[src/rtl/p4_router_pkg.sv]
// Shared types and helpers for the P4 router egress metadata path.
//   egr_meta_state_t   : state encoding of the metadata-attach FSM
//   egr_sel_from_meta(): extracts the egress port select from a metadata word
//   EGR_META_CNT_WIDTH : width of the statistics counters
package p4_router_pkg;

  localparam int unsigned EGR_META_CNT_WIDTH = 32;

  typedef enum logic [1:0] {
    StIdle,
    StFwd,
    StDrop
  } egr_meta_state_t;

  // Keeps the low sel_width bits of the metadata word; everything above is cleared.
  function automatic logic [31:0] egr_sel_from_meta(input logic [31:0] meta,
                                                    input int unsigned sel_width);
    logic [31:0] sel;
    sel = '0;
    for (int unsigned i = 0; i < 32; i++) begin
      if (i < sel_width) begin
        sel[i] = meta[i];
      end
    end
    return sel;
  endfunction

endpackage

[src/rtl/p4_router_meta_fifo.sv]
// Synchronous FIFO holding per-packet user metadata.
// Ports:
//   clk_i, rst_ni      : clock, asynchronous active-low reset
//   push_i, wdata_i    : write request and data; dropped when full unless popping
//   pop_i, rdata_o     : read request and head-of-queue data (show-ahead)
//   full_o, empty_o    : occupancy flags
// When full, a push in the same cycle as a pop is accepted (pop-then-push).
module p4_router_meta_fifo #(
  parameter int unsigned Width = 16,
  parameter int unsigned Depth = 8
) (
  input  logic             clk_i,
  input  logic             rst_ni,
  input  logic             push_i,
  input  logic [Width-1:0] wdata_i,
  input  logic             pop_i,
  output logic [Width-1:0] rdata_o,
  output logic             full_o,
  output logic             empty_o
);

  localparam int unsigned PtrW = $clog2(Depth);

  logic [Width-1:0] mem_q [Depth];
  // Pointers carry one wrap bit to tell full from empty.
  logic [PtrW:0]    wptr_q, wptr_d;
  logic [PtrW:0]    rptr_q, rptr_d;
  logic             push_ok, pop_ok;

  assign empty_o = (wptr_q == rptr_q);
  assign full_o  = (wptr_q[PtrW] != rptr_q[PtrW]) &&
                   (wptr_q[PtrW-1:0] == rptr_q[PtrW-1:0]);
  assign pop_ok  = pop_i & ~empty_o;
  assign push_ok = push_i & (~full_o | pop_ok);
  assign rdata_o = mem_q[rptr_q[PtrW-1:0]];

  always_comb begin
    wptr_d = wptr_q;
    rptr_d = rptr_q;
    if (push_ok) begin
      wptr_d = wptr_q + {{PtrW{1'b0}}, 1'b1};
    end
    if (pop_ok) begin
      rptr_d = rptr_q + {{PtrW{1'b0}}, 1'b1};
    end
  end

  always_ff @(posedge clk_i or negedge rst_ni) begin
    if (!rst_ni) begin
      wptr_q <= '0;
      rptr_q <= '0;
    end else begin
      wptr_q <= wptr_d;
      rptr_q <= rptr_d;
    end
  end

  always_ff @(posedge clk_i) begin
    if (push_ok) begin
      mem_q[wptr_q[PtrW-1:0]] <= wdata_i;
    end
  end

endmodule

[src/rtl/p4_router_egr_meta_attach.sv]
// Attaches VNP4 per-packet metadata to its packet and selects the egress port.
// Ports:
//   clk_ifc, areset_ifc      : clock, asynchronous active-low reset
//   data_in_*                : AXIS packet stream from VNP4 (tuser not used)
//   user_metadata_in(_valid) : one metadata word per packet, single-cycle strobe
//   data_out_*               : AXIS stream to egress, tuser = egress port select
//   drop_count               : saturating count of out-of-range drops
//   meta_overflow_count      : saturating count of metadata words lost to a full FIFO
//   drop_pulse               : one-cycle pulse after a dropped packet's last beat
// Build option P4_ROUTER_EGR_META_PORT_CHECK_EN enables the out-of-range check and
// the drop path; without it every packet is forwarded with tuser = sel truncated.
module p4_router_egr_meta_attach
  import p4_router_pkg::*;
#(
  parameter int unsigned DATA_BYTES              = 64,
  parameter int unsigned USER_METADATA_WIDTH     = 16,
  parameter int unsigned EGR_SPEC_METADATA_WIDTH = 8,
  parameter int unsigned NUM_EGR_PHYS_PORTS      = 4,
  parameter int unsigned META_FIFO_DEPTH         = 8,
  localparam int unsigned TuserW = (NUM_EGR_PHYS_PORTS > 1) ? $clog2(NUM_EGR_PHYS_PORTS) : 1
) (
  input  logic                               clk_ifc,
  input  logic                               areset_ifc,
  input  logic [DATA_BYTES*8-1:0]            data_in_tdata,
  input  logic [DATA_BYTES-1:0]              data_in_tkeep,
  input  logic                               data_in_tlast,
  input  logic                               data_in_tvalid,
  output logic                               data_in_tready,
  input  logic [USER_METADATA_WIDTH-1:0]     user_metadata_in,
  input  logic                               user_metadata_in_valid,
  output logic [DATA_BYTES*8-1:0]            data_out_tdata,
  output logic [DATA_BYTES-1:0]              data_out_tkeep,
  output logic                               data_out_tlast,
  output logic [TuserW-1:0]                  data_out_tuser,
  output logic                               data_out_tvalid,
  input  logic                               data_out_tready,
  output logic [EGR_META_CNT_WIDTH-1:0]      drop_count,
  output logic [EGR_META_CNT_WIDTH-1:0]      meta_overflow_count,
  output logic                               drop_pulse
);

  localparam int unsigned SliceW = DATA_BYTES * 9 + 1 + TuserW;

  // Reset: asserts asynchronously, releases two clocks after areset_ifc rises.
  logic [1:0] rst_sync_q;
  logic       rst_n;

  always_ff @(posedge clk_ifc or negedge areset_ifc) begin
    if (!areset_ifc) begin
      rst_sync_q <= 2'b00;
    end else begin
      rst_sync_q <= {rst_sync_q[0], 1'b1};
    end
  end

  assign rst_n = rst_sync_q[1];

  // Metadata FIFO
  logic                           fifo_pop, fifo_full, fifo_empty;
  logic [USER_METADATA_WIDTH-1:0] fifo_rdata;

  p4_router_meta_fifo #(
    .Width(USER_METADATA_WIDTH),
    .Depth(META_FIFO_DEPTH)
  ) u_meta_fifo (
    .clk_i  (clk_ifc),
    .rst_ni (rst_n),
    .push_i (user_metadata_in_valid),
    .wdata_i(user_metadata_in),
    .pop_i  (fifo_pop),
    .rdata_o(fifo_rdata),
    .full_o (fifo_full),
    .empty_o(fifo_empty)
  );

  logic [31:0] sel_full;
  assign sel_full = egr_sel_from_meta(32'(fifo_rdata), EGR_SPEC_METADATA_WIDTH);

`ifdef P4_ROUTER_EGR_META_PORT_CHECK_EN
  logic sel_in_range;
  assign sel_in_range = (sel_full < NUM_EGR_PHYS_PORTS);
`else
  logic unused_sel;
  assign unused_sel = ^sel_full;
`endif

  // FSM
  egr_meta_state_t   state_q, state_d;
  logic [TuserW-1:0] user_q, user_d;
  logic              slice_in_valid, slice_in_ready;
  logic              drop_evt;

  always_comb begin
    state_d        = state_q;
    user_d         = user_q;
    fifo_pop       = 1'b0;
    data_in_tready = 1'b0;
    slice_in_valid = 1'b0;
    drop_evt       = 1'b0;
    unique case (state_q)
      StIdle: begin
        // Bubble cycle: only the metadata is consumed here, never a beat.
        if (data_in_tvalid && !fifo_empty) begin
          fifo_pop = 1'b1;
          user_d   = sel_full[TuserW-1:0];
`ifdef P4_ROUTER_EGR_META_PORT_CHECK_EN
          state_d  = sel_in_range ? StFwd : StDrop;
`else
          state_d  = StFwd;
`endif
        end
      end
      StFwd: begin
        data_in_tready = slice_in_ready;
        slice_in_valid = data_in_tvalid;
        if (data_in_tvalid && slice_in_ready && data_in_tlast) begin
          state_d = StIdle;
        end
      end
      StDrop: begin
        data_in_tready = 1'b1;
        if (data_in_tvalid && data_in_tlast) begin
          state_d  = StIdle;
          drop_evt = 1'b1;
        end
      end
      default: state_d = StIdle;
    endcase
  end

  always_ff @(posedge clk_ifc or negedge rst_n) begin
    if (!rst_n) begin
      state_q <= StIdle;
      user_q  <= '0;
    end else begin
      state_q <= state_d;
      user_q  <= user_d;
    end
  end

  // Output register slice with a skid entry; input ready depends only on skid occupancy.
  logic [SliceW-1:0] slice_in, out_q, out_d, skid_q, skid_d;
  logic              out_valid_q, out_valid_d, skid_valid_q, skid_valid_d;
  logic              in_fire, out_fire;

  assign slice_in       = {data_in_tdata, data_in_tkeep, data_in_tlast, user_q};
  assign slice_in_ready = ~skid_valid_q;
  assign in_fire        = slice_in_valid & slice_in_ready;
  assign out_fire       = out_valid_q & data_out_tready;

  always_comb begin
    out_d        = out_q;
    out_valid_d  = out_valid_q;
    skid_d       = skid_q;
    skid_valid_d = skid_valid_q;
    if (skid_valid_q) begin
      if (out_fire) begin
        out_d        = skid_q;
        skid_valid_d = 1'b0;
      end
    end else if (in_fire) begin
      if (!out_valid_q || data_out_tready) begin
        out_d       = slice_in;
        out_valid_d = 1'b1;
      end else begin
        skid_d       = slice_in;
        skid_valid_d = 1'b1;
      end
    end else if (out_fire) begin
      out_valid_d = 1'b0;
    end
  end

  always_ff @(posedge clk_ifc or negedge rst_n) begin
    if (!rst_n) begin
      out_q        <= '0;
      out_valid_q  <= 1'b0;
      skid_q       <= '0;
      skid_valid_q <= 1'b0;
    end else begin
      out_q        <= out_d;
      out_valid_q  <= out_valid_d;
      skid_q       <= skid_d;
      skid_valid_q <= skid_valid_d;
    end
  end

  assign {data_out_tdata, data_out_tkeep, data_out_tlast, data_out_tuser} = out_q;
  assign data_out_tvalid = out_valid_q;

  // Counters
  logic [EGR_META_CNT_WIDTH-1:0] ovf_cnt_q, ovf_cnt_d;

  always_comb begin
    ovf_cnt_d = ovf_cnt_q;
    if (user_metadata_in_valid && fifo_full && !fifo_pop && (ovf_cnt_q != '1)) begin
      ovf_cnt_d = ovf_cnt_q + 1'b1;
    end
  end

  always_ff @(posedge clk_ifc or negedge rst_n) begin
    if (!rst_n) begin
      ovf_cnt_q <= '0;
    end else begin
      ovf_cnt_q <= ovf_cnt_d;
    end
  end

  assign meta_overflow_count = ovf_cnt_q;

`ifdef P4_ROUTER_EGR_META_PORT_CHECK_EN
  logic [EGR_META_CNT_WIDTH-1:0] drop_cnt_q, drop_cnt_d;
  logic                          drop_pulse_q, drop_pulse_d;

  always_comb begin
    drop_cnt_d   = drop_cnt_q;
    drop_pulse_d = drop_evt;
    if (drop_evt && (drop_cnt_q != '1)) begin
      drop_cnt_d = drop_cnt_q + 1'b1;
    end
  end

  always_ff @(posedge clk_ifc or negedge rst_n) begin
    if (!rst_n) begin
      drop_cnt_q   <= '0;
      drop_pulse_q <= 1'b0;
    end else begin
      drop_cnt_q   <= drop_cnt_d;
      drop_pulse_q <= drop_pulse_d;
    end
  end

  assign drop_count = drop_cnt_q;
  assign drop_pulse = drop_pulse_q;
`else
  logic unused_drop;
  assign unused_drop = drop_evt;
  assign drop_count  = '0;
  assign drop_pulse  = 1'b0;
`endif

endmodule

[config.mk]
export PLATFORM = asap7
export DESIGN_NAME = p4_router_egr_meta_attach
export DESIGN_NICKNAME = d
export VERILOG_FILES = /design/src/rtl/p4_router_pkg.sv /design/src/rtl/p4_router_meta_fifo.sv /design/src/rtl/p4_router_egr_meta_attach.sv
export SDC_FILE = /design/constraint.sdc
export NUM_CORES = 2
export LEC_CHECK = 0
export BUFFER_PORTS_ARGS = -buffer_cell BUFx2_ASAP7_75t_R
export CORE_AREA = 1 1 41 41.2
export CORNER = WC
export CTS_CLUSTER_DIAMETER = 40
export DETAILED_ROUTE_END_ITERATION = 10
export DIE_AREA = 0 0 42 42.2
export PLACE_DENSITY = 0.77
export RECOVER_POWER = 50
export SLEW_MARGIN = 20
export SYNTH_ARGS = -nofsm -noshare
export SYNTH_HDL_FRONTEND = slang
export SYNTH_SLANG_ARGS = --single-unit
[constraint.sdc]
# times in ps, capacitances in fF
create_clock -name clk_ifc -period 7660 [get_ports clk_ifc]
set_input_delay 1149 -clock clk_ifc [delete_from_list [all_inputs] [get_ports clk_ifc]]
set_output_delay 1149 -clock clk_ifc [all_outputs]
set_load 2 [all_outputs]
* Yosys cells after proc, flatten, opt, wreduce, memory -nomap -nowiden
Memories as Yosys holds them, arrays and structs flattened. A register that Yosys moved wholly into a read port is not among the register bits. Index checks and enable logic that the tools add are counted.
Cells by class: bitwise gates (word level) 9, equality and inequality tests 11, shift-type cells 0, add/sub/neg operators 3, order comparisons 0, mux-type cells 21, reductions and logical operators 22, multiply operators 0, divide/modulo/power cells 0
Operators by type and width (count):
- 2-to-1 mux 579 bit | 4
- adder 32 x 1 -> 32 bit (second input constant) | 1
- != test 32 bit (second input constant) | 1
- 2-to-1 mux 1 bit | 12
- AND reduction 3 bit | 4
- adder 4 x 1 -> 4 bit (second input constant) | 2
- logical AND 1 bit | 8
- 2-to-1 mux 2 bit | 3
- != test 2 bit (second input constant) | 3
- one-hot mux 2 bit (3 select lines) | 1
- nonzero test 2 bit | 3
- AND 1 bit | 4
- equality test 4 bit | 1
- logical NOT 1 bit | 4
- != test 2 x 1 -> 1 bit (second input constant) | 2
- inverter 1 bit | 4
- equality test 3 bit | 1
- equality test 2 x 1 -> 1 bit (second input constant) | 1
- equality test 2 bit (second input constant) | 1
- logical NOT 2 bit | 1
- one-hot mux 1 bit (2 select lines) | 1
- AND reduction 2 bit | 1
- logical OR 1 bit | 1
- != test 1 bit | 1
- bitwise OR 1 bit | 1
Word-level totals: output and inout bits 646, word-level logic and storage cells 76, flip-flop bits (word level) 1204, memory bits (read-only) 0, input bits 598, RAM bits 128, latch bits 0, memories kept 1
Memories:
- u_meta_fifo.mem_q | depth 8, width 16, read ports 1, clocked after memory_dff 1, write ports 1, RTL line p4_router_meta_fifo.sv:24 | logic [Width-1:0] mem_q [Depth];

* Longest topological paths before layout
depth in word-level cells 10, depth in mapped cells 10

* By module
From an unflattened synthesis, not the netlist that was laid out.
Second synthesis, totals: cells, all modules 6080, area total of the unflattened synthesis 913.874 um2
By module, submodules not included:
- p4_router_egr_meta_attach | sequential area each 453.759 um2, area an instance 815.489 um2, times used 1, cells each 5286
- p4_router_meta_fifo | sequential area each 40.357 um2, area an instance 98.386 um2, times used 1, cells each 794

* Least setup slack after synthesis
Ideal clock, no wire load.
path type in2reg, start input data_in_tvalid, end register out_q[100], stages on the path 8, path slack 6182.5 ps, data arrival time 1439.7 ps, library setup time 37.8 ps, path through INVx1 OR3x1 AO21x1 BUFx2 BUFx3 BUFx2 BUFx2 AOI21x1
On the way: cells in the longest elaborated chain, start to end 4
RTL lines:
- start, declared | RTL line p4_router_egr_meta_attach.sv:27 | input logic data_in_tvalid,
- 2-to-1 mux 1 bit | RTL line p4_router_egr_meta_attach.sv:100 | unique case (state_q)
- AND 1 bit | RTL line p4_router_egr_meta_attach.sv:148 | assign in_fire = slice_in_valid & slice_in_ready;
- nonzero test 2 bit (no line)
- AND reduction 3 bit (no line)
- end signal, assigned | RTL line p4_router_egr_meta_attach.sv:181 | out_q <= out_d;
- end, declared | RTL line p4_router_egr_meta_attach.sv:142 | logic [SliceW-1:0] slice_in, out_q, out_d, skid_q, skid_d;
No other way between the ends. A chain may end at the register's enable or synchronous reset.

* Final worst setup path
start input data_out_tready, end register skid_q[182]
On the way: cells in the longest elaborated chain, start to end 3
RTL lines:
- start, declared | RTL line p4_router_egr_meta_attach.sv:36 | input logic data_out_tready,
- logical OR 1 bit | RTL line p4_router_egr_meta_attach.sv:162 | if (!out_valid_q || data_out_tready) begin
- inverter 1 bit (no line)
- AND reduction 3 bit (no line)
- end signal, assigned | RTL line p4_router_egr_meta_attach.sv:183 | skid_q <= skid_d;
- end, declared | RTL line p4_router_egr_meta_attach.sv:142
No other way between the ends.

==> out/metrics.csv <==
stage;metric;value;unit
sta;whs;69.1;ps
clocking;clock-root-buffer;BUFx8;
critical_path;critical_path.reg2reg.startpoint;rst_sync_q[1];
final_layout;final_net_count;8193;
critical_path;critical_path.max_fanout;74;
status;failing_checks;slew limit;
sta;worst_clock_skew;18.0;ps
placement;rd_place_congestion;0.610;
placement;detailedPlacementHpwl;15.7;mm
die;boundaryPins;1244;
grt;grt_pass1_vias;53000;
critical_path;worst_setup_path_end_kind;flop;
routing;routed_via_density;7.53;
critical_path;timing.setup.critical_path_class;input port to flop;
min_path;worst_min_delay_path_class;flop to flop;
clocking;number_of_h_tree_levels;3;
sta;max_clock_freq;0.478;GHz
critical_path;data_required_time_of_the_critical_path;7792;ps
power_and_ir_drop;cellPowerDensity;765;nW/um^2
synthesis;synth_area_leaders;DFFASRHQNx1 (55%), OA211x2 (8.2%), AOI21x1 (8.2%);
die;core_area;1600;um^2
clocking;cts.hold.buffers_added;0;
grt;grt_pass1_wl;31.5;mm
sta;setup_viol;0;
clocking;postCtsResizedCells;0;
synthesis;share_of_synthesized_area_occupied_by_flip_flops_and_latches;0.551;
final_layout;layout.core_utilization;0.626;
synthesis;asyncSetResetFlopFracSynth;0.987;
routing;route.antenna.remaining_nets;0;
sta;final_min_period_over_clock_period;0.273;
grt;grt_start_max_net_pins;130;
critical_path;cpPeakStageDelay;226;ps
synthesis;synth_largest_type_area_fraction;0.545;
die;initial_utilization;0.524;
synthesis;post_synth_top_cells;DFFASRHQNx1 (1205), INVx1 (635), NAND2x1 (600);
synthesis;ys_ff_latch;1221;
status;result_of_the_run;complete, but fails checks;
flow_run;cap_viol_max_count;0;
placement;dp_worst_setup_slack;5552;ps
sta;grt_setup_unrepaired;false;
clocking;post-cts-setup-buffer-count;0;
synthesis;synth_top_cell_by_area;DFFASRHQNx1;
final_layout;post_layout_nonfiller_instances;8019;
power_and_ir_drop;static-leakage-power;8660;nW
critical_path;worst_path_most_repeated_cell;BUFx5;
grt;globalRouteOverflowTotal;0;
clocking;tritoncts;done;
synthesis;synthesis.area_per_instance;0.155;um^2
die;die_width;42;um
synthesis;synthDistinctLibCells;34;
sta;finalHoldViolCount;0;
clocking;clkLatencyLatePin;152;ps
final_layout;antenna_cells_inserted;0;
synthesis;ys_warn_count;1;
synthesis;synth_flop_cell;DFFASRHQNx1;
die;die_area;1770;um^2
sta;setup_total_negative_slack;0;ps
final_layout;drive_above_1_share;0.273;
sta;post-route-worst-setup-slack;5569;ps
die;chipHeight;42.2;um
sta;final.min_clock_period;2091;ps
critical_path;worst-r2r-setup-slack;6093;ps
critical_path;crit_path_dat;2223;ps
sta;final_max_slew_viol_count;984;
critical_path;crit_end;skid_q[182];
routing;wirelength;21.5;mm
grt;globalRouteTotalUtil;0.140;
final_layout;fillCellCount;7905;
critical_path;startpoint_type;input port;
synthesis;synthMostInstantiatedCell;DFFASRHQNx1;
power_and_ir_drop;vdd_ir_drop_max;271;uV
critical_path;worst_r2r_path_depth;8;
critical_path;r2r_end;out_q[275];
clocking;clk_path_buf_depth;3;
routing;dr.first_iter.drc_count;1692;
final_layout;area.growth.synth_to_final;19.4;%
synthesis;postSynthCellCount;5410;
critical_path;critPathSlowestCell;BUFx2;
routing;first_pass_iters;7;
sta;max_slew_margin;-0.751;
clocking;cts.sink_count;1221;
synthesis;syn-cell-area;837;um^2
routing;drcViolationCount;0;
sta;transition_at_the_pin_with_the_smallest_max_transition_slack;560;ps
clocking;cts_buffers;68;
die;fp-row-count;148;
clocking;cts.clk_slew.worst_paths;24;ps
routing;post_drt_wl_per_cell;2.69;um
critical_path;cp-startpoint;data_out_tready;
placement;placedCellCount;7850;
placement;port_buffers;1196;
routing;vias;60300;
critical_path;critical_path.cell_chain;BUFx2 > NOR2x1 > AND3x1 > BUFx2 > BUFx5 > BUFx5 > BUFx5 > NOR2x1 > AO21x1;
## where the power goes
group          switching [mW]  internal [mW]
logic                   0.174          0.154
registers              0.0555          0.263
clock network          0.0523         0.0572
## worst min-delay path by stage
stage                        from       endpoint  depth (start not counted)
floorplan           rst_sync_q[0]  rst_sync_q[1]                          1
global placement    rst_sync_q[0]  rst_sync_q[1]                          1
detailed placement  rst_sync_q[0]  rst_sync_q[1]                          1
CTS                 rst_sync_q[0]  rst_sync_q[1]                          1
global route        rst_sync_q[0]  rst_sync_q[1]                          1
finish              rst_sync_q[0]  rst_sync_q[1]                          1
## layout make-up
type	count	area (um^2)	area share
Clock inverter	19	2.67	0.00267
Timing Repair Buffer	1314	105	0.105
Inverter	635	27.8	0.0278
Sequential cell	1221	461	0.462
Clock buffer	104	26.3	0.0263
Tap cell	371	10.8	0.0108
Multi-Input combinational cell	3116	311	0.311
Tie cell	1239	54.2	0.0542
## logic make-up (layout without fill, tap and decap cells)
family,after synthesis,after routing,share of synthesized area
simple gates,1286,1286,0.136
other cells,2,1239,0.000104
flops,1221,1221,0.551
compound gates,1795,1795,0.229
xor+xnor,35,35,0.00695
buf+inv,1071,2072,0.0773
## flip-flops by register name (all words and copies together), names as in the netlist
signal,cells
data_out_tvalid,1
meta_overflow_count,32
out_q,579
rst_sync_q,2
skid_q,579
skid_valid_q,1
state_q,1
u_meta_fifo.mem_q,16
u_meta_fifo.rptr_q,4
u_meta_fifo.wptr_q,4
user_q,2
## metrics by stage
step | power (mW) | instance area, um^2
after floorplan | 0.583 | 892
after global placement | 0.640 | 961
after detailed placement | 0.646 | 961
after CTS | 0.755 | 990
after global routing | 0.788 | 1000
final | 0.765 | 1000
## worst max-delay path, delay by kind of cell
| kind | cells | cell delay [ps] |
|---|---|---|
| AND/OR/NAND/NOR | 3 | 175 |
| AO/OA/AOI/OAI | 1 | 42 |
| buffers and inverters | 5 | 734 |
## metal layers
metal  vias to the layer above  part of all wire  track usage  routed length, um
M3                        5207              0.45        0.255               9760
M2                       33400              0.29        0.302               6230
M1                       20800                 -            -                  -
M4                         933              0.18       0.0820               3960
M7                           -                 0            0                  0
M5                          16             0.074       0.0632               1590
M6                           0           0.00028            0                  6
## layout by cell type, fill, tap and decap left out, types with 7 or more instances in the layout
| cell type | instances |
|---|---|
| AOI21x1 | 586 |
| XNOR2x1 | 12 |
| DFFHQNx1 | 16 |
| NAND2x1 | 600 |
| OR3x1 | 28 |
| OA211x2 | 592 |
| BUFx10 | 14 |
| OA21x2 | 15 |
| INVx1 | 634 |
| BUFx2 | 1255 |
| TIEHIx1 | 1206 |
| OR4x1 | 20 |
| OR2x2 | 9 |
| BUFx8 | 17 |
| AND3x1 | 11 |
| BUFx16f | 85 |
| NOR2x1 | 592 |
| XNOR2x2 | 17 |
| DFFASRHQNx1 | 1205 |
| BUFx5 | 26 |
| TIELOx1 | 33 |
| AO21x1 | 595 |
| OR4x2 | 7 |
| BUFx6f | 9 |
Note: power is estimated with default switching activity, not from simulation.
